Note: the PDK is modified. The flow below ran on ASAP7 with modified .lib files, in which the cells' delays, pin capacitances and power were randomly rescaled. The results are therefore not those of the original ASAP7. The other PDK files (.lef, .gds, wire RC) are unchanged.

File: config.mk
export PLATFORM = asap7
export DESIGN_NAME = fetch_stage
export DESIGN_NICKNAME = d
export VERILOG_FILES = /design/src/rtl/fetch_stage.sv
export SDC_FILE = /design/constraint.sdc
export NUM_CORES = 1
export LEC_CHECK = 0
export BUFFER_PORTS_ARGS = -buffer_cell BUFx4_ASAP7_75t_R
export CAP_MARGIN = 20
export CORE_ASPECT_RATIO = 1.75
export CORE_MARGIN = 1
export CORE_UTILIZATION = 54
export CORNER = TC
export CTS_CLUSTER_SIZE = 16
export DETAILED_ROUTE_END_ITERATION = 12
export PLACE_DENSITY = 0.9
export SLEW_MARGIN = 20
export SYNTH_ARGS = -nofsm -noshare
export SYNTH_HDL_FRONTEND = slang
export SYNTH_SLANG_ARGS = --single-unit
export TC_NLDM_LIB_FILES = /design/modified/asap7sc7p5t_AO_RVT_TT_nldm_211120.lib /design/modified/asap7sc7p5t_INVBUF_RVT_TT_nldm_220122.lib /design/modified/asap7sc7p5t_OA_RVT_TT_nldm_211120.lib /design/modified/asap7sc7p5t_SIMPLE_RVT_TT_nldm_211120.lib /design/modified/asap7sc7p5t_SEQ_RVT_TT_nldm_220123.lib
File: constraint.sdc
# times in ps, capacitances in fF
create_clock -name clk -period 495 [get_ports clk]
set_clock_uncertainty 20 [all_clocks]
set_input_delay 49.5 -clock clk [delete_from_list [all_inputs] [get_ports clk]]
set_output_delay 49.5 -clock clk [all_outputs]
set_load 5 [all_outputs]
File: src/rtl/fetch_stage.sv
// Instruction fetch stage: PC, synchronous-ROM issue, 2-entry output queue, branch redirect/flush.
// Optional FETCH_PERF_CNT_EN adds a saturating 16-bit flush_cnt of accepted redirects.
module fetch_stage #(
    parameter int                    DATA_WIDTH  = 32,
    parameter int                    INSTR_WIDTH = 32,
    parameter int                    IMM_LENGTH  = 12,
    parameter logic [DATA_WIDTH-1:0] RESET_PC    = '0,
    parameter int                    PC_INC      = 4
) (
    input  logic                   clk,
    input  logic                   rst_n,
    output logic                   imem_en,
    output logic [DATA_WIDTH-1:0]  imem_addr,
    input  logic [INSTR_WIDTH-1:0] imem_rdata,
    output logic [INSTR_WIDTH-1:0] instr,
    output logic [DATA_WIDTH-1:0]  instr_pc,
    output logic                   instr_valid,
    input  logic                   instr_ready,
    input  logic                   redirect,
    input  logic [IMM_LENGTH-1:0]  redirect_off
`ifdef FETCH_PERF_CNT_EN
    ,
    output logic [15:0]            flush_cnt
`endif
);

    logic [DATA_WIDTH-1:0]  pc_q, f_pc, skid_pc, target;
    logic [INSTR_WIDTH-1:0] skid_instr;
    logic [1:0]             occ, occ_d;
    logic [2:0]             level;
    logic                   inflight, pop, flush, push;
    logic                   head_ld, head_from_skid, skid_ld;

    assign pop       = instr_valid & instr_ready;
    assign flush     = pop & redirect;
    assign push      = inflight & ~flush;
    assign imem_addr = pc_q;
    assign target    = instr_pc + {{(DATA_WIDTH-IMM_LENGTH){redirect_off[IMM_LENGTH-1]}}, redirect_off};

    // Occupancy once this cycle's pop and pending return settle; issuing below 2 can never overflow.
    assign level   = {1'b0, occ} - {2'b0, pop} + {2'b0, inflight};
    assign imem_en = rst_n & ~flush & (level < 3'd2);

    always_comb begin
        occ_d          = occ;
        head_ld        = 1'b0;
        head_from_skid = 1'b0;
        skid_ld        = 1'b0;
        if (flush) begin
            occ_d = 2'd0;
        end else begin
            case (occ)
                2'd0: if (push) begin
                    occ_d   = 2'd1;
                    head_ld = 1'b1;
                end
                2'd1: begin
                    if (push && pop) begin
                        head_ld = 1'b1;
                    end else if (pop) begin
                        occ_d = 2'd0;
                    end else if (push) begin
                        skid_ld = 1'b1;
                        occ_d   = 2'd2;
                    end
                end
                default: if (pop) begin
                    head_ld        = 1'b1;
                    head_from_skid = 1'b1;
                    if (push) skid_ld = 1'b1;
                    else      occ_d   = 2'd1;
                end
            endcase
        end
    end

    always_ff @(posedge clk or negedge rst_n) begin
        if (!rst_n) begin
            pc_q        <= RESET_PC;
            f_pc        <= '0;
            inflight    <= 1'b0;
            occ         <= 2'd0;
            instr       <= '0;
            instr_pc    <= '0;
            instr_valid <= 1'b0;
            skid_instr  <= '0;
            skid_pc     <= '0;
        end else begin
            if (flush)        pc_q <= target;
            else if (imem_en) pc_q <= pc_q + DATA_WIDTH'(PC_INC);
            if (imem_en) f_pc <= pc_q;
            inflight    <= imem_en;
            occ         <= occ_d;
            instr_valid <= (occ_d != 2'd0);
            if (head_ld) begin
                instr    <= head_from_skid ? skid_instr : imem_rdata;
                instr_pc <= head_from_skid ? skid_pc    : f_pc;
            end
            if (skid_ld) begin
                skid_instr <= imem_rdata;
                skid_pc    <= f_pc;
            end
        end
    end

`ifdef FETCH_PERF_CNT_EN
    always_ff @(posedge clk or negedge rst_n) begin
        if (!rst_n)                          flush_cnt <= 16'd0;
        else if (flush && flush_cnt != 16'hFFFF) flush_cnt <= flush_cnt + 16'd1;
    end
`endif

endmodule

File: asap7_excerpts/config.mk
# From asap7/config.mk (excerpt)
# A value set with ?= is a default, which the design's own settings replace.
export DONT_USE_CELLS          = *x1p*_ASAP7* *xp*_ASAP7*
export DONT_USE_CELLS          += SDF* ICG*
export IO_PLACER_H             ?= M4
export IO_PLACER_V             ?= M5
export MIN_ROUTING_LAYER       ?= M2
export MIN_CLK_ROUTING_LAYER   ?= M4
export MAX_ROUTING_LAYER       ?= M7
File: asap7_excerpts/tech.lef
# From asap7/lef/asap7_tech_1x_201209.lef (excerpt)
LAYER M2
  TYPE ROUTING ;
  DIRECTION HORIZONTAL ;
  WIDTH 0.018 ;
  PITCH 0.045 0.036 ;
END M2
LAYER M3
  TYPE ROUTING ;
  DIRECTION VERTICAL ;
  PITCH 0.036 ;
  WIDTH 0.018 ;
END M3
LAYER M4
  TYPE ROUTING ;
  DIRECTION HORIZONTAL ;
  PITCH 0.048 ;
  WIDTH 0.024 ;
END M4
LAYER M5
  TYPE ROUTING ;
  DIRECTION VERTICAL ;
  PITCH 0.048 ;
  WIDTH 0.024 ;
END M5
LAYER M6
  TYPE ROUTING ;
  DIRECTION HORIZONTAL ;
  PITCH 0.064 ;
  WIDTH 0.032 ;
END M6
LAYER M7
  TYPE ROUTING ;
  DIRECTION VERTICAL ;
  PITCH 0.064 ;
  WIDTH 0.032 ;
  TYPE ROUTING ;
  DIRECTION VERTICAL ;
END M7
# From asap7/lef/asap7sc7p5t_28_R_1x_220121a.lef (excerpt)
SITE asap7sc7p5t
  CLASS CORE ;
  SIZE 0.054 BY 0.270 ;
END asap7sc7p5t
File: asap7_excerpts/setRC.tcl
# From asap7/setRC.tcl (excerpt)
# Resistance in kohm and capacitance in fF, per um of wire. Final timing uses extracted values instead.
set_layer_rc -layer M2 -resistance 4.62311E-02 -capacitance 1.84542E-01
set_layer_rc -layer M3 -resistance 3.63251E-02 -capacitance 1.53955E-01
set_layer_rc -layer M4 -resistance 2.03083E-02 -capacitance 1.89434E-01
set_layer_rc -layer M5 -resistance 1.93005E-02 -capacitance 1.71593E-01
set_layer_rc -layer M6 -resistance 1.18619E-02 -capacitance 1.76146E-01
set_layer_rc -layer M7 -resistance 1.25311E-02 -capacitance 1.47030E-01
set_wire_rc -signal -resistance 3.23151E-02 -capacitance 1.73323E-01
set_wire_rc -clock -resistance 5.13971E-02 -capacitance 1.44549E-01
File: asap7_excerpts/modified/cells.lib
/* modified .lib (not the original values) */
/* An excerpt, not the whole library; the values are the modified ones that the flow read. It holds,
   for a selection of cell families, the type with the most total area after synthesis of run 1. It
   also covers part of the worst setup path after synthesis of run 1. Delay tables are given for
   some arcs of that path, cut to the rows and columns near its slews and loads. Of an arc's
   conditions, only those that set its delay on the path are kept. The other tables are samples, cut
   to their first index points. Units and nominal conditions, the same in each file, are given once.
   Other cells, attributes and tables are omitted. */
/* /design/modified/asap7sc7p5t_AO_RVT_TT_nldm_211120.lib (modified) */
library (asap7sc7p5t_AO_RVT_TT_nldm_211120) {
  delay_model : table_lookup;
  capacitive_load_unit (1,ff);
  leakage_power_unit : "1pW";
  time_unit : "1ps";
  voltage_unit : "1V";
  input_threshold_pct_fall : 50;
  input_threshold_pct_rise : 50;
  nom_voltage : 0.7;
  output_threshold_pct_fall : 50;
  output_threshold_pct_rise : 50;
  slew_lower_threshold_pct_fall : 10;
  slew_lower_threshold_pct_rise : 10;
  slew_upper_threshold_pct_fall : 90;
  slew_upper_threshold_pct_rise : 90;
  lu_table_template (delay_template_7x7_x1) {
    variable_1 : input_net_transition;
    variable_2 : total_output_net_capacitance;
  }
  power_lut_template (power_template_7x7_x1) {
    variable_1 : input_transition_time;
    variable_2 : total_output_net_capacitance;
  }
  cell (AO21x1_ASAP7_75t_R) {
    area : 0.08748;
    leakage_power () {
      value : 163.8;
    }
    pin (Y) {
      direction : output;
      function : "(A1 * A2) + (B)";
      internal_power () {
        related_pin : "B";
        when : "(!A1 * !A2)";
        rise_power (power_template_7x7_x1) {
          index_1 ("5, 10");
          index_2 ("0.72, 1.44");
          values ( \
            "0.102083, 0.106177", \
            "0.0978811, 0.101744" \
          );
        }
      }
    }
    pin (A1) {
      direction : input;
      capacitance : 0.67835;
      rise_capacitance : 0.67835;
      fall_capacitance : 0.667924;
    }
    pin (A2) {
      direction : input;
      capacitance : 0.695424;
      rise_capacitance : 0.695424;
      fall_capacitance : 0.694924;
    }
    pin (B) {
      direction : input;
      capacitance : 0.696299;
      rise_capacitance : 0.688702;
      fall_capacitance : 0.696299;
    }
  }
  cell (AOI21x1_ASAP7_75t_R) {
    area : 0.11664;
    pin (Y) {
      direction : output;
      function : "(!A1 * !B) + (!A2 * !B)";
      timing () {
        related_pin : "A1";
        timing_sense : negative_unate;
        timing_type : combinational;
        cell_fall (delay_template_7x7_x1) {
          index_1 ("20, 40");
          index_2 ("0.72, 1.44, 2.88");
          values ( \
            "15.6293, 18.8929, 24.4102", \
            "20.2228, 24.6153, 31.8216" \
          );
        }
      }
    }
    pin (A1) {
      direction : input;
      capacitance : 1.35727;
      rise_capacitance : 1.34057;
      fall_capacitance : 1.35727;
    }
    pin (A2) {
      direction : input;
      capacitance : 1.17521;
      rise_capacitance : 1.17521;
      fall_capacitance : 1.17421;
    }
    pin (B) {
      direction : input;
      capacitance : 1.38393;
      rise_capacitance : 1.38393;
      fall_capacitance : 1.38153;
    }
  }
}
/* /design/modified/asap7sc7p5t_INVBUF_RVT_TT_nldm_220122.lib (modified) */
library (asap7sc7p5t_INVBUF_RVT_TT_nldm_211120) {
  lu_table_template (delay_template_7x7_x1) {
    variable_1 : input_net_transition;
    variable_2 : total_output_net_capacitance;
  }
  cell (BUFx2_ASAP7_75t_R) {
    area : 0.0729;
    leakage_power () {
      value : 252.388;
    }
    pin (Y) {
      direction : output;
      function : "A";
    }
    pin (A) {
      direction : input;
      capacitance : 0.619764;
      rise_capacitance : 0.619764;
      fall_capacitance : 0.619707;
    }
  }
  cell (BUFx6f_ASAP7_75t_R) {
    area : 0.1458;
    pin (Y) {
      direction : output;
      function : "A";
      timing () {
        related_pin : "A";
        timing_sense : positive_unate;
        timing_type : combinational;
        cell_fall (delay_template_7x7_x1) {
          index_1 ("20, 40");
          index_2 ("5.76, 11.52");
          values ( \
            "27.2355, 31.6062", \
            "34.3387, 38.8612" \
          );
        }
      }
    }
    pin (A) {
      direction : input;
      capacitance : 1.39533;
      rise_capacitance : 1.39396;
      fall_capacitance : 1.39533;
    }
  }
  cell (INVx1_ASAP7_75t_R) {
    area : 0.04374;
    leakage_power () {
      value : 60.879;
    }
    pin (Y) {
      direction : output;
      function : "!A";
      timing () {
        related_pin : "A";
        timing_sense : negative_unate;
        timing_type : combinational;
        cell_rise (delay_template_7x7_x1) {
          index_1 ("5, 10");
          index_2 ("0.72, 1.44");
          values ( \
            "9.32465, 13.2857", \
            "11.7441, 15.6815" \
          );
        }
      }
    }
    pin (A) {
      direction : input;
      capacitance : 0.706718;
      rise_capacitance : 0.706718;
      fall_capacitance : 0.706398;
    }
  }
}
/* /design/modified/asap7sc7p5t_OA_RVT_TT_nldm_211120.lib (modified) */
library (asap7sc7p5t_OA_RVT_TT_nldm_211120) {
  lu_table_template (delay_template_7x7_x1) {
    variable_1 : input_net_transition;
    variable_2 : total_output_net_capacitance;
  }
  cell (OA21x2_ASAP7_75t_R) {
    area : 0.10206;
    leakage_power () {
      value : 295.185;
    }
    pin (Y) {
      direction : output;
      function : "(A1 * B) + (A2 * B)";
    }
    pin (A1) {
      direction : input;
      capacitance : 0.765464;
      rise_capacitance : 0.75506;
      fall_capacitance : 0.765464;
    }
    pin (A2) {
      direction : input;
      capacitance : 0.80715;
      rise_capacitance : 0.805815;
      fall_capacitance : 0.80715;
    }
    pin (B) {
      direction : input;
      capacitance : 0.790263;
      rise_capacitance : 0.790263;
      fall_capacitance : 0.779853;
    }
  }
  cell (OAI21x1_ASAP7_75t_R) {
    area : 0.11664;
    pin (Y) {
      direction : output;
      function : "(!A1 * !A2) + (!B)";
      timing () {
        related_pin : "B";
        timing_sense : negative_unate;
        timing_type : combinational;
        when : "(!A1 * A2)";
        cell_rise (delay_template_7x7_x1) {
          index_1 ("20, 40, 80");
          index_2 ("0.72, 1.44, 2.88");
          values ( \
            "10.7646, 13.1359, 17.0005", \
            "14.3195, 17.6977, 23.0205", \
            "19.1531, 23.8487, 31.2105" \
          );
        }
      }
    }
    pin (A1) {
      direction : input;
      capacitance : 1.53511;
      rise_capacitance : 1.53511;
      fall_capacitance : 1.51393;
    }
    pin (A2) {
      direction : input;
      capacitance : 1.31445;
      rise_capacitance : 1.31445;
      fall_capacitance : 1.31434;
    }
    pin (B) {
      direction : input;
      capacitance : 1.72595;
      rise_capacitance : 1.723;
      fall_capacitance : 1.72595;
    }
  }
}
/* /design/modified/asap7sc7p5t_SIMPLE_RVT_TT_nldm_211120.lib (modified) */
library (asap7sc7p5t_SIMPLE_RVT_TT_nldm_211120) {
  lu_table_template (delay_template_7x7_x1) {
    variable_1 : input_net_transition;
    variable_2 : total_output_net_capacitance;
  }
  power_lut_template (power_template_7x7_x1) {
    variable_1 : input_transition_time;
    variable_2 : total_output_net_capacitance;
  }
  cell (AND2x2_ASAP7_75t_R) {
    area : 0.08748;
    leakage_power () {
      value : 178.245;
    }
    pin (Y) {
      direction : output;
      function : "(A * B)";
      timing () {
        related_pin : "A";
        timing_sense : positive_unate;
        timing_type : combinational;
        cell_rise (delay_template_7x7_x1) {
          index_1 ("5, 10, 20");
          index_2 ("1.44, 2.88");
          values ( \
            "14.7162, 17.4298", \
            "15.6335, 18.339", \
            "17.3819, 20.0827" \
          );
        }
      }
    }
    pin (A) {
      direction : input;
      capacitance : 0.531659;
      rise_capacitance : 0.531659;
      fall_capacitance : 0.517113;
    }
    pin (B) {
      direction : input;
      capacitance : 0.578954;
      rise_capacitance : 0.578627;
      fall_capacitance : 0.578954;
    }
  }
  cell (FAx1_ASAP7_75t_R) {
    area : 0.20412;
    leakage_power () {
      value : 394.672;
    }
    pin (CON) {
      direction : output;
      function : "(!A * !B) + (!A * !CI) + (!B * !CI)";
      timing () {
        related_pin : "A";
        timing_sense : negative_unate;
        timing_type : combinational;
        cell_rise (delay_template_7x7_x1) {
          index_1 ("5, 10");
          index_2 ("0.72, 1.44, 2.88");
          values ( \
            "17.875, 23.1185, 33.5483", \
            "19.3639, 24.6575, 35.0744" \
          );
        }
      }
    }
    pin (SN) {
      direction : output;
      function : "(A * B * !CI) + (A * !B * CI) + (!A * B * CI) + (!A * !B * !CI)";
    }
    pin (A) {
      direction : input;
      capacitance : 1.71734;
      rise_capacitance : 1.71389;
      fall_capacitance : 1.71734;
    }
    pin (B) {
      direction : input;
      capacitance : 1.87691;
      rise_capacitance : 1.87611;
      fall_capacitance : 1.87691;
    }
    pin (CI) {
      direction : input;
      capacitance : 1.40479;
      rise_capacitance : 1.40276;
      fall_capacitance : 1.40479;
    }
  }
  cell (NAND2x1_ASAP7_75t_R) {
    area : 0.08748;
    leakage_power () {
      value : 160.574;
    }
    pin (Y) {
      direction : output;
      function : "(!A) + (!B)";
      timing () {
        related_pin : "A";
        timing_sense : negative_unate;
        timing_type : combinational;
        cell_rise (delay_template_7x7_x1) {
          index_1 ("5, 10");
          index_2 ("0.72, 1.44, 2.88");
          values ( \
            "9.6507, 12.4074, 17.7842", \
            "11.246, 14.0932, 19.4521" \
          );
        }
      }
    }
    pin (A) {
      direction : input;
      capacitance : 1.17832;
      rise_capacitance : 1.17832;
      fall_capacitance : 1.13523;
    }
    pin (B) {
      direction : input;
      capacitance : 1.17849;
      rise_capacitance : 1.17672;
      fall_capacitance : 1.17849;
    }
  }
  cell (NOR2x1_ASAP7_75t_R) {
    area : 0.08748;
    leakage_power () {
      value : 124.735;
    }
    pin (Y) {
      direction : output;
      function : "(!A * !B)";
      timing () {
        related_pin : "B";
        timing_sense : negative_unate;
        timing_type : combinational;
        cell_rise (delay_template_7x7_x1) {
          index_1 ("20, 40");
          index_2 ("0.72, 1.44");
          values ( \
            "10.0679, 12.9767", \
            "12.854, 16.7394" \
          );
        }
      }
      internal_power () {
        related_pin : "B";
        rise_power (power_template_7x7_x1) {
          index_1 ("5, 10");
          index_2 ("0.72, 1.44");
          values ( \
            "0.171061, 0.174413", \
            "0.165637, 0.170796" \
          );
        }
      }
    }
    pin (A) {
      direction : input;
      capacitance : 1.34182;
      rise_capacitance : 1.29142;
      fall_capacitance : 1.34182;
    }
    pin (B) {
      direction : input;
      capacitance : 1.36302;
      rise_capacitance : 1.36302;
      fall_capacitance : 1.35971;
    }
  }
  cell (OR3x1_ASAP7_75t_R) {
    area : 0.08748;
    leakage_power () {
      value : 209.427;
    }
    pin (Y) {
      direction : output;
      function : "(A) + (B) + (C)";
      timing () {
        related_pin : "B";
        timing_sense : positive_unate;
        timing_type : combinational;
        cell_fall (delay_template_7x7_x1) {
          index_1 ("20, 40");
          index_2 ("1.44, 2.88, 5.76");
          values ( \
            "35.9353, 42.1071, 52.8134", \
            "40.6403, 46.8627, 57.6038" \
          );
        }
      }
    }
    pin (A) {
      direction : input;
      capacitance : 0.816282;
      rise_capacitance : 0.816282;
      fall_capacitance : 0.813389;
    }
    pin (B) {
      direction : input;
      capacitance : 0.763226;
      rise_capacitance : 0.747605;
      fall_capacitance : 0.763226;
    }
    pin (C) {
      direction : input;
      capacitance : 0.76362;
      rise_capacitance : 0.746543;
      fall_capacitance : 0.76362;
    }
  }
  cell (OR5x1_ASAP7_75t_R) {
    area : 0.11664;
    pin (Y) {
      direction : output;
      function : "(A) + (B) + (C) + (D) + (E)";
      timing () {
        related_pin : "E";
        timing_sense : positive_unate;
        timing_type : combinational;
        cell_fall (delay_template_7x7_x1) {
          index_1 ("20, 40, 80, 160");
          index_2 ("0.72, 1.44, 2.88");
          values ( \
            "50.3514, 55.0585, 62.6296", \
            "53.7112, 58.4326, 65.993", \
            "58.7523, 63.5611, 71.227", \
            "65.226, 70.2561, 78.1501" \
          );
        }
      }
    }
    pin (A) {
      direction : input;
      capacitance : 0.712992;
      rise_capacitance : 0.712992;
      fall_capacitance : 0.71111;
    }
    pin (B) {
      direction : input;
      capacitance : 0.64814;
      rise_capacitance : 0.632255;
      fall_capacitance : 0.64814;
    }
    pin (C) {
      direction : input;
      capacitance : 0.645848;
      rise_capacitance : 0.629508;
      fall_capacitance : 0.645848;
    }
    pin (D) {
      direction : input;
      capacitance : 0.646718;
      rise_capacitance : 0.630717;
      fall_capacitance : 0.646718;
    }
    pin (E) {
      direction : input;
      capacitance : 0.698203;
      rise_capacitance : 0.681042;
      fall_capacitance : 0.698203;
    }
  }
  cell (TIEHIx1_ASAP7_75t_R) {
    area : 0.04374;
    leakage_power () {
      value : 1.54323;
    }
    pin (H) {
      direction : output;
      function : "1";
    }
  }
  cell (XNOR2x2_ASAP7_75t_R) {
    area : 0.16038;
    leakage_power () {
      value : 286.21;
    }
    pin (Y) {
      direction : output;
      function : "(A * B) + (!A * !B)";
      timing () {
        related_pin : "A";
        timing_sense : positive_unate;
        timing_type : combinational;
        when : "B";
        cell_rise (delay_template_7x7_x1) {
          index_1 ("5, 10");
          index_2 ("1.44, 2.88");
          values ( \
            "21.6738, 25.3315", \
            "22.8165, 26.4738" \
          );
        }
      }
    }
    pin (A) {
      direction : input;
      capacitance : 0.943475;
      rise_capacitance : 0.939341;
      fall_capacitance : 0.943475;
    }
    pin (B) {
      direction : input;
      capacitance : 0.912138;
      rise_capacitance : 0.912138;
      fall_capacitance : 0.810697;
    }
  }
}
/* /design/modified/asap7sc7p5t_SEQ_RVT_TT_nldm_220123.lib (modified) */
library (asap7sc7p5t_SEQ_RVT_TT_nldm_220123) {
  lu_table_template (delay_template_7x7) {
    variable_1 : input_net_transition;
    variable_2 : total_output_net_capacitance;
  }
  power_lut_template (passive_power_template_7x1) {
    variable_1 : input_transition_time;
  }
  cell (DFFASRHQNx1_ASAP7_75t_R) {
    area : 0.37908;
    leakage_power () {
      value : 727.159;
    }
    pin (QN) {
      direction : output;
      function : "IQN";
      timing () {
        related_pin : "CLK";
        timing_sense : non_unate;
        timing_type : rising_edge;
        cell_fall (delay_template_7x7) {
          index_1 ("5, 10");
          index_2 ("2.88, 5.76, 11.52");
          values ( \
            "90.0696, 108.065, 137.028", \
            "92.3868, 110.382, 139.352" \
          );
        }
      }
    }
    pin (CLK) {
      direction : input;
      capacitance : 0.421238;
      rise_capacitance : 0.421238;
      fall_capacitance : 0.419597;
      internal_power () {
        when : "(!D * !RESETN * !SETN * !QN)";
        rise_power (passive_power_template_7x1) {
          index_1 ("5, 10, 20");
          values ( \
            "0.229632, 0.227133, 0.222936" \
          );
        }
      }
    }
    pin (D) {
      direction : input;
      capacitance : 0.511128;
      rise_capacitance : 0.511128;
      fall_capacitance : 0.508467;
    }
    pin (RESETN) {
      direction : input;
      capacitance : 0.673209;
      rise_capacitance : 0.673209;
      fall_capacitance : 0.670965;
    }
    pin (SETN) {
      direction : input;
      capacitance : 0.9823;
      rise_capacitance : 0.980288;
      fall_capacitance : 0.9823;
    }
    ff (IQN,IQNN) {
      clear : "!SETN";
      clocked_on : "CLK";
      next_state : "!D";
      preset : "!RESETN";
    }
  }
}
The following results are with the modified .lib, not the original.
; ---- Cells and area after synthesis of run 1, for the excerpt's cell types
[synth_cells_by_type]
columns = cell, n, total_area_um2
row1 = DFFASRHQNx1, 196, 74.300
row2 = AO21x1, 171, 14.959
row3 = NOR2x1, 116, 10.148
row4 = OA21x2, 87, 8.879
row5 = NAND2x1, 93, 8.136
row6 = XNOR2x2, 48, 7.698
row7 = BUFx2, 82, 5.978
row8 = AOI21x1, 45, 5.249
row9 = AND2x2, 59, 5.161
row10 = INVx1, 112, 4.899
row11 = OR3x1, 31, 2.712
row12 = OAI21x1, 16, 1.866
row13 = OR5x1, 13, 1.516
row14 = FAx1, 1, 0.204
row15 = BUFx6f, 1, 0.146
row16 = TIEHIx1, 1, 0.044
row17 = types not in the excerpt (29), 229, 26.084
row18 = all cells, 1301, 177.978

; ---- Slew, load and delay along the worst setup path after synthesis of run 1
; Ideal clock, no wire load.
[synth_path_start]
path_kind = flip-flop to flip-flop
launch_clock_arrival_ps = 0.0
[synth_path_arcs]
columns = cell, arc, edge_in_out, in_slew_ps, fanout, load_fF, arc_delay_ps
row1 = DFFASRHQNx1, CLK->QN, rise->fall, 0.0, 6, 4.70, 99.1
row2 = OR5x1, A->Y, fall->fall, 66.6, 4, 4.00, 70.3
row3 = OR5x1, E->Y, fall->fall, 41.0, 2, 2.21, 62.6
row4 = BUFx6f, A->Y, fall->fall, 28.5, 10, 7.51, 31.6
row5 = OR4x1, A->Y, fall->fall, 15.9, 3, 3.44, 48.6
row6 = NOR2x1, B->Y, fall->rise, 33.6, 1, 0.54, 11.1
row7 = OA211x2, B->Y, rise->rise, 14.4, 5, 4.90, 40.9
row8 = AOI21x1, A1->Y, rise->fall, 31.1, 1, 0.76, 18.4
row9 = OR3x1, B->Y, fall->fall, 32.3, 1, 1.73, 40.1
row10 = OAI21x1, B->Y, fall->rise, 20.1, 1, 0.51, 10.1
[synth_capture]
arrival_time_ps = 432.8
t_required_ps = 437.0
slack_ps = 4.2

The following results are with the modified .lib, not the original.
==> results of run 1 <==
## flip-flops by register name (all words and copies together), names as in the netlist
register     count
instr_valid      1
skid_pc         32
instr_pc        32
inflight         1
imem_addr       32
f_pc            32
instr           32
skid_instr      32
occ              2
## kinds of logic (layout without fill, tap and decap cells)
logic type | Yosys count | after routing
and+or+nand+nor | 428 | 428
AOI/OAI and AO/OA | 385 | 385
buffers and inverters | 222 | 440
DFF | 196 | 196
xor gates and xnor gates | 68 | 68
adders and majority gates | 1 | 1
other | 1 | 196
## Yosys cell counts (all sizes together)
cell       instances
DFFASRHQN        196
AO21             171
INV              127
NOR2             116
BUF               95
NAND2             93
OA21              87
AND2              59
AND3              54
XNOR2             48
AOI21             45
OR3               31
AND4              20
OR4               20
XOR2              20
OA211             17
OAI21             16
OR5               13
OR2               11
AO32               9
AND5               7
AO22               6
OA22               6
AO221              5
AOI211             5
OAI22              4
AOI221             3
NOR3               3
AO211              2
AO31               2
AOI22              2
OA31               2
AO222              1
FA                 1
NAND3              1
OA222              1
OA33               1
TIEHI              1
## stage by stage
stage,setup slack [ps],total power [mW],instance area (sq um)
2_1_floorplan,4.23,2.22,187
3_3_place_gp,15.6,2.53,206
3_5_place_dp,9.74,2.55,206
4_1_cts,5.21,2.99,219
5_1_grt,3.00,3.09,219
6_report,11.8,3.00,219
## where the power goes
part	internal (mW)	switching, mW	total (mW)
Sequential	0.689	0.255	0.944
Clock	0.222	0.195	0.417
Combinational	0.693	0.944	1.64
Total	1.60	1.39	3.00
## final cells by class
type                       count  area, sq um
inverter                     127         5.80
clock buffer                  24         6.85
timing repair buffer         281         26.9
fill                        1488          106
multi-input combinational    882         90.7
sequential                   196         74.3
tap                          176         5.13
tie                          196         8.57
clock inverter                 8        0.700
## repair_timing
| action | in CTS | in global routing |
|---|---|---|
| endpoints found under the hold margin | 105 | 0 |
| resized for setup | 1 | 0 |
| endpoints found under the setup margin | 1 | 2 |
| pin swaps | 0 | 1 |
| setup buffers | 3 | 2 |
| hold buffers | 73 | 0 |
## routing by layer
layer  track usage, %  routed length (microns)  vias up
M1                  -                        -     4996
M2               24.2                     1200     7505
M3               26.1                     2150      898
M4               2.66                      431      139
M5               4.26                      186        0
M6                  0                        0        0
M7                  0                        0        -
## path summary, 6_finish.rpt
check | start | end
max | instr_pc[2] | imem_addr[31]
min | imem_rdata[5] | skid_instr[5]
max reg2reg | instr_pc[2] | imem_addr[31]
min reg2reg | skid_pc[3] | skid_pc[3]
max in group asynchronous | rst_n | skid_instr[26]
min in group asynchronous | rst_n | f_pc[7]
## worst max-delay path, stage by stage (launching register included)
cell,delay [ps]
DFFASRHQNx1_ASAP7_75t_R,87
INVx2_ASAP7_75t_R,32
AO222x2_ASAP7_75t_R,62
OA211x2_ASAP7_75t_R,48
AO21x1_ASAP7_75t_R,48
AO221x2_ASAP7_75t_R,68
AO21x1_ASAP7_75t_R,39
XNOR2x2_ASAP7_75t_R,29
OAI21x1_ASAP7_75t_R,13
==> qor.csv, run 1 <==
metric;value;unit
adder-cell share of the synthesized area;0.115;%
synthesized-area fraction occupied by and/or/nand/nor cells;21.9;%
leading area contributor after synthesis;DFFASRHQNx1_ASAP7_75t_R;
Warnings, synthesis;1;
Clk pin slew, worst setup/hold paths;17;ps
Setup CP Type;register to register;
depth of the worst hold-timing path;4;
drt initial violations;314;
pwr dens;13700;nW/um^2
post-detailed-route wirelength per cell;2.10;microns
top cells by area, synth;DFFASRHQNx1_ASAP7_75t_R, AO21x1_ASAP7_75t_R, NOR2x1_ASAP7_75t_R;
Register-to-Register Setup Slack;12;ps
critical path fanouts, max;6;
fraction of layout instances using a drive strength above 1;34.4;%
dominant combinational cell family by area after synthesis;compound AO/OA/AOI/OAI gates;
grt total ovfl;0;
die area;409;sq um
final standard cell utilization of the core;67.4;%
clock sink count;196;
Placed Instances;1780;
register bit total from synthesis;196;
TritonCTS buffer count;17;
Static Leakage;291;nW
sequential-to-total area share from yosys stat;41.7;%
die span in y;26.0;microns
max frequency;2.07;GHz
Critical Path Source Type;register;
total count of max-transition violations in the final report;0;
initial standard-cell utilization of the core;54.8;%
HPWL reported at the end of detailed placement;2850;microns
Max Buffers Root-to-Sink;2;
Residual DRC;0;
drt first pass iters;4;
number of buffer cells added on primary ports;145;
layout overhead on the synthesized area;23.0;%
Root Buffer;BUFx8_ASAP7_75t_R;
final worst path period share;97.6;%
slew of the pin with the lowest slew margin;232;ps
final non-filler cell total;1890;
Placement Rows;88;
RSZ-0062 raised after global routing;false;
Synth Cell Area;178;sq um
share of the synthesized area in the top cell type;41.7;%
relative slew slack;27.6;%
Horiz. Die Dim;15.7;microns
clock network latency to the later pin of the worst-skew pair;102;ps
worst-case vdd ir drop;4180;uV
post-synthesis xor/xnor area fraction;6.13;%
# Max-Cap Violations;0;
I/O pin count;146;
Core ar.;325;sq um
post-synthesis cell count;1301;
leading cell types in the layout, fill and taps excluded;DFFASRHQNx1_ASAP7_75t_R, TIEHIx1_ASAP7_75t_R, AO21x1_ASAP7_75t_R, BUFx4_ASAP7_75t_R, NOR2x1_ASAP7_75t_R;
mean instance size in the synthesized netlist;0.137;sq um
path type of the worst min-delay path;input port to register;
WP data arrival;531;ps
Compound-Gate Fraction of Synth Area;22.8;%
result of the run;completed;
worst-case reg-to-reg path depth;8;
final hold slack;4.48;ps
data required time of the worst path;543;ps
Final GP Congestion;0.598;
first-pass GRT wire length;6280;microns
endpoint kind of the worst setup timing path;register;
All-Layer GR Usage;11.8;%
number of global-route vias before repair;12700;
Antenna Nets Post-Route;0;
shortest period the worst path allows;483;ps
# diodes;0;
TNS Setup;0;ps
number of hold-slack violations in the final timing report;0;
sum of routed wire length over all layers;3970;microns
TritonCTS clock tree;done;
Post-layout nets;1750;
number of vias per cell;7.16;
number of distinct library cell variants in the gate-level netlist after synthesis;45;
pin count of the biggest net entering global routing;111;
final count of negative-setup-slack endpoints;0;
total via count after detailed routing;13500;
level count of the clock H-tree;4;
No activity file was read; power rests on OpenSTA's default activity.
==> run 2, diff against run 1 <==
- CORE_MARGIN: 1 -> 1.5
- CORE_UTILIZATION: 54 -> 24
- PLACE_DENSITY: 0.9 -> 0.54
The following results are with the modified .lib, not the original.
==> qor.csv, run 2 (same netlist as run 1, synthesis figures left out) <==
metric;value;unit
result of the run;completed;
Placement Rows;132;
WP data arrival;540;ps
total count of max-transition violations in the final report;0;
endpoint kind of the worst setup timing path;register;
shortest period the worst path allows;484;ps
Clk pin slew, worst setup/hold paths;18;ps
final std cell area, no fill;227;sq um
layout overhead on the synthesized area;27.7;%
area of placed instances;210;sq um
number of hold-slack violations in the final timing report;0;
hold path startpoint;imem_rdata[4];
pwr dens;13600;nW/um^2
final hold slack;6.16;ps
Root Buffer;BUFx8_ASAP7_75t_R;
Max Buffers Root-to-Sink;2;
initial standard-cell utilization of the core;24.3;%
All-Layer GR Usage;6.16;%
Residual DRC;0;
I/O pin count;146;
startpoint of the lowest-slack register-to-register path;instr_pc[0];
grt total ovfl;0;
Placed Instances;1885;
Register-to-Register Setup Slack;11;ps
clock network latency to the later pin of the worst-skew pair;104;ps
worst-case vdd ir drop;3600;uV
slew of the pin with the lowest slew margin;237;ps
die area;920;sq um
fraction of layout instances using a drive strength above 1;36.8;%
depth of the worst hold-timing path;4;
TritonCTS clock tree;done;
TritonCTS buffer count;17;
Storage cell area;74.3;sq um
post-detailed-route wirelength per cell;2.29;microns
Critical R2R Capture;imem_addr[30];
die span in y;39.0;microns
Core ar.;731;sq um
final non-filler cell total;2038;
Fillers;3341;
pin count of the biggest net entering global routing;65;
Horiz. Die Dim;23.6;microns
number of vias per cell;6.51;
max frequency;2.07;GHz
Worst Hold End;instr[4];
final count of negative-setup-slack endpoints;0;
number of global-route vias before repair;12500;
Antenna Nets Post-Route;0;
leading cell types in the layout, fill and taps excluded;DFFASRHQNx1_ASAP7_75t_R, TIEHIx1_ASAP7_75t_R, AO21x1_ASAP7_75t_R, BUFx4_ASAP7_75t_R, NOR2x1_ASAP7_75t_R;
# diodes;0;
Final GP Congestion;0.528;
Post-layout nets;1810;
Setup CP Type;register to register;
total via count after detailed routing;13300;
sum of routed wire length over all layers;4680;microns
path type of the worst min-delay path;input port to register;
drt first pass iters;4;
clock sink count;196;
level count of the clock H-tree;4;
drt initial violations;312;
final standard cell utilization of the core;31.1;%
RSZ-0062 raised after global routing;true;
data required time of the worst path;551;ps
Static Leakage;303;nW
number of buffer cells added on primary ports;145;
worst-case reg-to-reg path depth;10;
Critical Path Source Type;register;
relative slew slack;25.9;%
# Max-Cap Violations;0;
Multi-input gate area;90.7;sq um
final worst path period share;97.7;%
critical path fanouts, max;3;
HPWL reported at the end of detailed placement;3540;microns
first-pass GRT wire length;7140;microns
run 2: repair_timing:
action                     CTS  global route
setup buffers                6             7
setup endpoints to repair    2             2
gates resized for setup      3             3
hold endpoints to repair   200             0
hold buffers               108             0
pin swaps                    2            11
run 2: worst max path at each step:
stage,depth (start not counted),slack [ps],startpoint,to
after global placement,10,1,instr_pc[0],imem_addr[30]
after global routing,10,-6,instr_pc[0],imem_addr[30]
final,10,11,instr_pc[0],imem_addr[30]
after floorplan,9,4,imem_addr[2],imem_addr[31]
after CTS,9,1,occ[0],imem_en
after detailed placement,10,0.3,instr_pc[0],imem_addr[30]
run 2: power breakdown:
part	total [mW]	internal [mW]	switching, mW
logic	1.72	0.735	0.981
clock network	0.438	0.222	0.216
registers	0.934	0.688	0.246
total	3.09	1.65	1.44
run 2: layout make-up:
type	instances	share of cell area, %
clock inverter	10	0.834
clock buffer	22	2.91
timing repair buffer	341	13.9
multi-input combinational	882	39.9
tap	264	3.39
sequential	196	32.7
tie	196	3.77
inverter	127	2.57
run 2: stage by stage:
stage | power [mW] | TNS [ps] | setup slack, ps
floorplan | 2.22 | 0 | 4.23
finish | 3.09 | 0 | 11.3
detailed placement | 2.60 | 0 | 0.308
global route | 3.21 | -5.99 | -5.99
CTS | 3.10 | 0 | 1.35
global placement | 2.59 | 0 | 1.06
run 2: critical path, stage by stage (launching register included):
cell                     delay [ps]
DFFASRHQNx1_ASAP7_75t_R          90
INVx2_ASAP7_75t_R                26
AND2x2_ASAP7_75t_R               21
FAx1_ASAP7_75t_R                 27
AO221x1_ASAP7_75t_R              56
AO31x2_ASAP7_75t_R               36
NAND2x1_ASAP7_75t_R              20
AOI221x1_ASAP7_75t_R             47
OA222x2_ASAP7_75t_R              49
XNOR2x2_ASAP7_75t_R              28
AO32x2_ASAP7_75t_R               33
run 2: layer usage:
metal	wire length [microns]	share of wire [%]	global-route usage [%]
M4	265	5.7	1.20
M2	1650	35	12.1
M3	2650	57	14.4
M7	0	0	0
M6	0	0	0
M5	111	2.4	1.84
==> run 3, diff against run 2 <==
- CORE_UTILIZATION: 24 -> 61
- CTS_CLUSTER_DIAMETER: not set -> 20
- PLACE_DENSITY: 0.54 -> 0.95
- clock period: 495 -> 570 ps (I/O delays scaled with it)
The following results are with the modified .lib, not the original.
==> qor.csv, run 3 (same netlist as run 1, synthesis figures left out) <==
metric;value;unit
grt total ovfl;0;
Horiz. Die Dim;15.9;microns
Setup CP Type;register to output pin;
wire length on M4;494;microns
# diodes;0;
gr busiest metal;M3;
clock network latency to the later pin of the worst-skew pair;102;ps
Root Buffer;BUFx8_ASAP7_75t_R;
pwr dens;11900;nW/um^2
shortest period the worst path allows;537;ps
Residual DRC;0;
worst setup slack after layout;33.2;ps
global-route track usage on M4;2.91;%
clock sink count;196;
Antenna Nets Post-Route;0;
max frequency;1.86;GHz
All-Layer GR Usage;11.8;%
Max Buffers Root-to-Sink;2;
leading cell types in the layout, fill and taps excluded;DFFASRHQNx1_ASAP7_75t_R, TIEHIx1_ASAP7_75t_R, AO21x1_ASAP7_75t_R, BUFx4_ASAP7_75t_R, NOR2x1_ASAP7_75t_R;
GRT M2 Usage;25.4;%
endpoint kind of the worst setup timing path;output pin;
Critical Path Source Type;register;
# Max-Cap Violations;0;
Core ar.;288;sq um
TritonCTS clock tree;done;
layout overhead on the synthesized area;20.6;%
drt initial violations;424;
slew of the pin with the lowest slew margin;217;ps
result of the run;completed;
total via count after detailed routing;13400;
number of hold-slack violations in the final timing report;0;
worst-case vdd ir drop;4450;uV
die span in y;25.6;microns
fraction of M3 tracks used by global routing;26.0;%
fraction of layout instances using a drive strength above 1;32.9;%
HPWL reported at the end of detailed placement;2860;microns
Clk pin slew, worst setup/hold paths;17;ps
TNS Setup;0;ps
path type of the worst min-delay path;input port to async pin;
Placement Rows;83;
drt first pass iters;4;
slowest stage cell, crit path;DFFASRHQNx1_ASAP7_75t_R;
data required time of the worst path;493;ps
power share of the combinational group;52.8;%
sum of routed wire length over all layers;3950;microns
sw power;1.20;mW
delay contributed by the slowest stage of the critical path;122;ps
M3 Routed Length;2130;microns
worst setup slack before clock tree synthesis;71.5;ps
CP Cell Sequence;INVx1 > AND4x1 > OA21x2 > OAI21x1 > INVx2 > BUFx4;
total count of max-transition violations in the final report;0;
critical path fanouts, max;13;
Post-layout nets;1710;
first-pass GRT wire length;6250;microns
WP data arrival;460;ps
pin count of the biggest net entering global routing;108;
final worst path period share;94.2;%
I/O pin count;146;
relative slew slack;32.1;%
number of vias per cell;7.27;
level count of the clock H-tree;4;
portion of total power attributed to sequential cells;33.4;%
Internal;1.36;mW
detailed-routing wirelength on M2;1180;microns
number of buffer cells added on primary ports;145;
fraction of power consumed by the clock network;13.8;%
Static Leakage;281;nW
initial standard-cell utilization of the core;61.8;%
final count of negative-setup-slack endpoints;0;
TritonCTS buffer count;17;
RSZ-0062 raised after global routing;false;
Final GP Congestion;0.574;
number of global-route vias before repair;12400;
die area;407;sq um
net switching share of the total power;46.9;%
post-detailed-route wirelength per cell;2.14;microns
## run 3: cell types whose count changed in the layout (fill, tap and decap cells not counted), moves of 3 or more
cell                      change
BUFx6f_ASAP7_75t_R           -11
CKINVDCx5p33_ASAP7_75t_R      -3
BUFx3_ASAP7_75t_R            -52
BUFx10_ASAP7_75t_R            +3
BUFx2_ASAP7_75t_R            -39
INVx3_ASAP7_75t_R             +3
## run 3: stage by stage
stage          cell area, sq um  util (%)  power [mW]  cells  hold WS [ps]
5_1_grt                     215      74.6        2.63   1840          2.56
3_3_place_gp                202      70.3        2.16   1739          47.7
4_1_cts                     215      74.5        2.55   1839         0.738
2_1_floorplan               187         -        1.93   1496          8.64
3_5_place_dp                202      70.3        2.18   1739          46.4
6_report                    215      74.6        2.55   1840          1.34
## run 3: layout make-up
| class | instances | area [sq um] |
|---|---|---|
| Multi-Input combinational cell | 882 | 90.7 |
| Sequential cell | 196 | 74.3 |
| Fill cell | 1271 | 73.3 |
| Timing Repair Buffer | 241 | 23.2 |
| Tie cell | 196 | 8.57 |
| Clock buffer | 22 | 6.56 |
| Inverter | 127 | 5.80 |
| Tap cell | 166 | 4.84 |
| Clock inverter | 10 | 0.773 |
## run 3: final timing paths
kind                              start       endpoint  slack [ps]  cells past startpoint
min in group clk               redirect  imem_addr[30]           5                      3
setup reg to reg           imem_addr[3]  imem_addr[31]          55                      9
hold / removal                    rst_n  imem_addr[23]           1                      3
setup / recovery                 occ[1]        imem_en          33                      6
max in group asynchronous         rst_n   imem_addr[9]         350                      4
hold reg to reg              skid_pc[3]     skid_pc[3]          60                      1
## run 3: repair_timing
| action | 4_1_cts | 5_1_grt |
|---|---|---|
| hold buffers | 68 | 1 |
| resized for setup | 1 | 0 |
| endpoints found under the setup margin | 1 | 0 |
| endpoints found under the hold margin | 110 | 2 |
| setup buffers | 0 | 0 |
## run 3: critical path: cells and delay by family (launching register included)
kind | cells | cell delay (ps)
buffers and inverters | 3 | 155
AO/OA/AOI/OAI | 2 | 49
AND/OR/NAND/NOR | 1 | 30
flip-flops | 1 | 122
## run 3: per-layer routing
layer / vias to the layer above / part of all wire (%)
M5: 0 / 3.6
M2: 7293 / 30
M1: 4916 / -
M4: 134 / 13
M7: - / 0
M3: 1025 / 54
M6: 0 / 0
## run 3: power groups by stage
stage,combinational [mW],sequential (mW),clock [mW]
6_report,1.35,0.852,0.353
5_1_grt,1.40,0.864,0.368
4_1_cts,1.34,0.848,0.355
3_5_place_dp,1.33,0.854,0
3_3_place_gp,1.31,0.848,0
2_1_floorplan,1.15,0.779,0
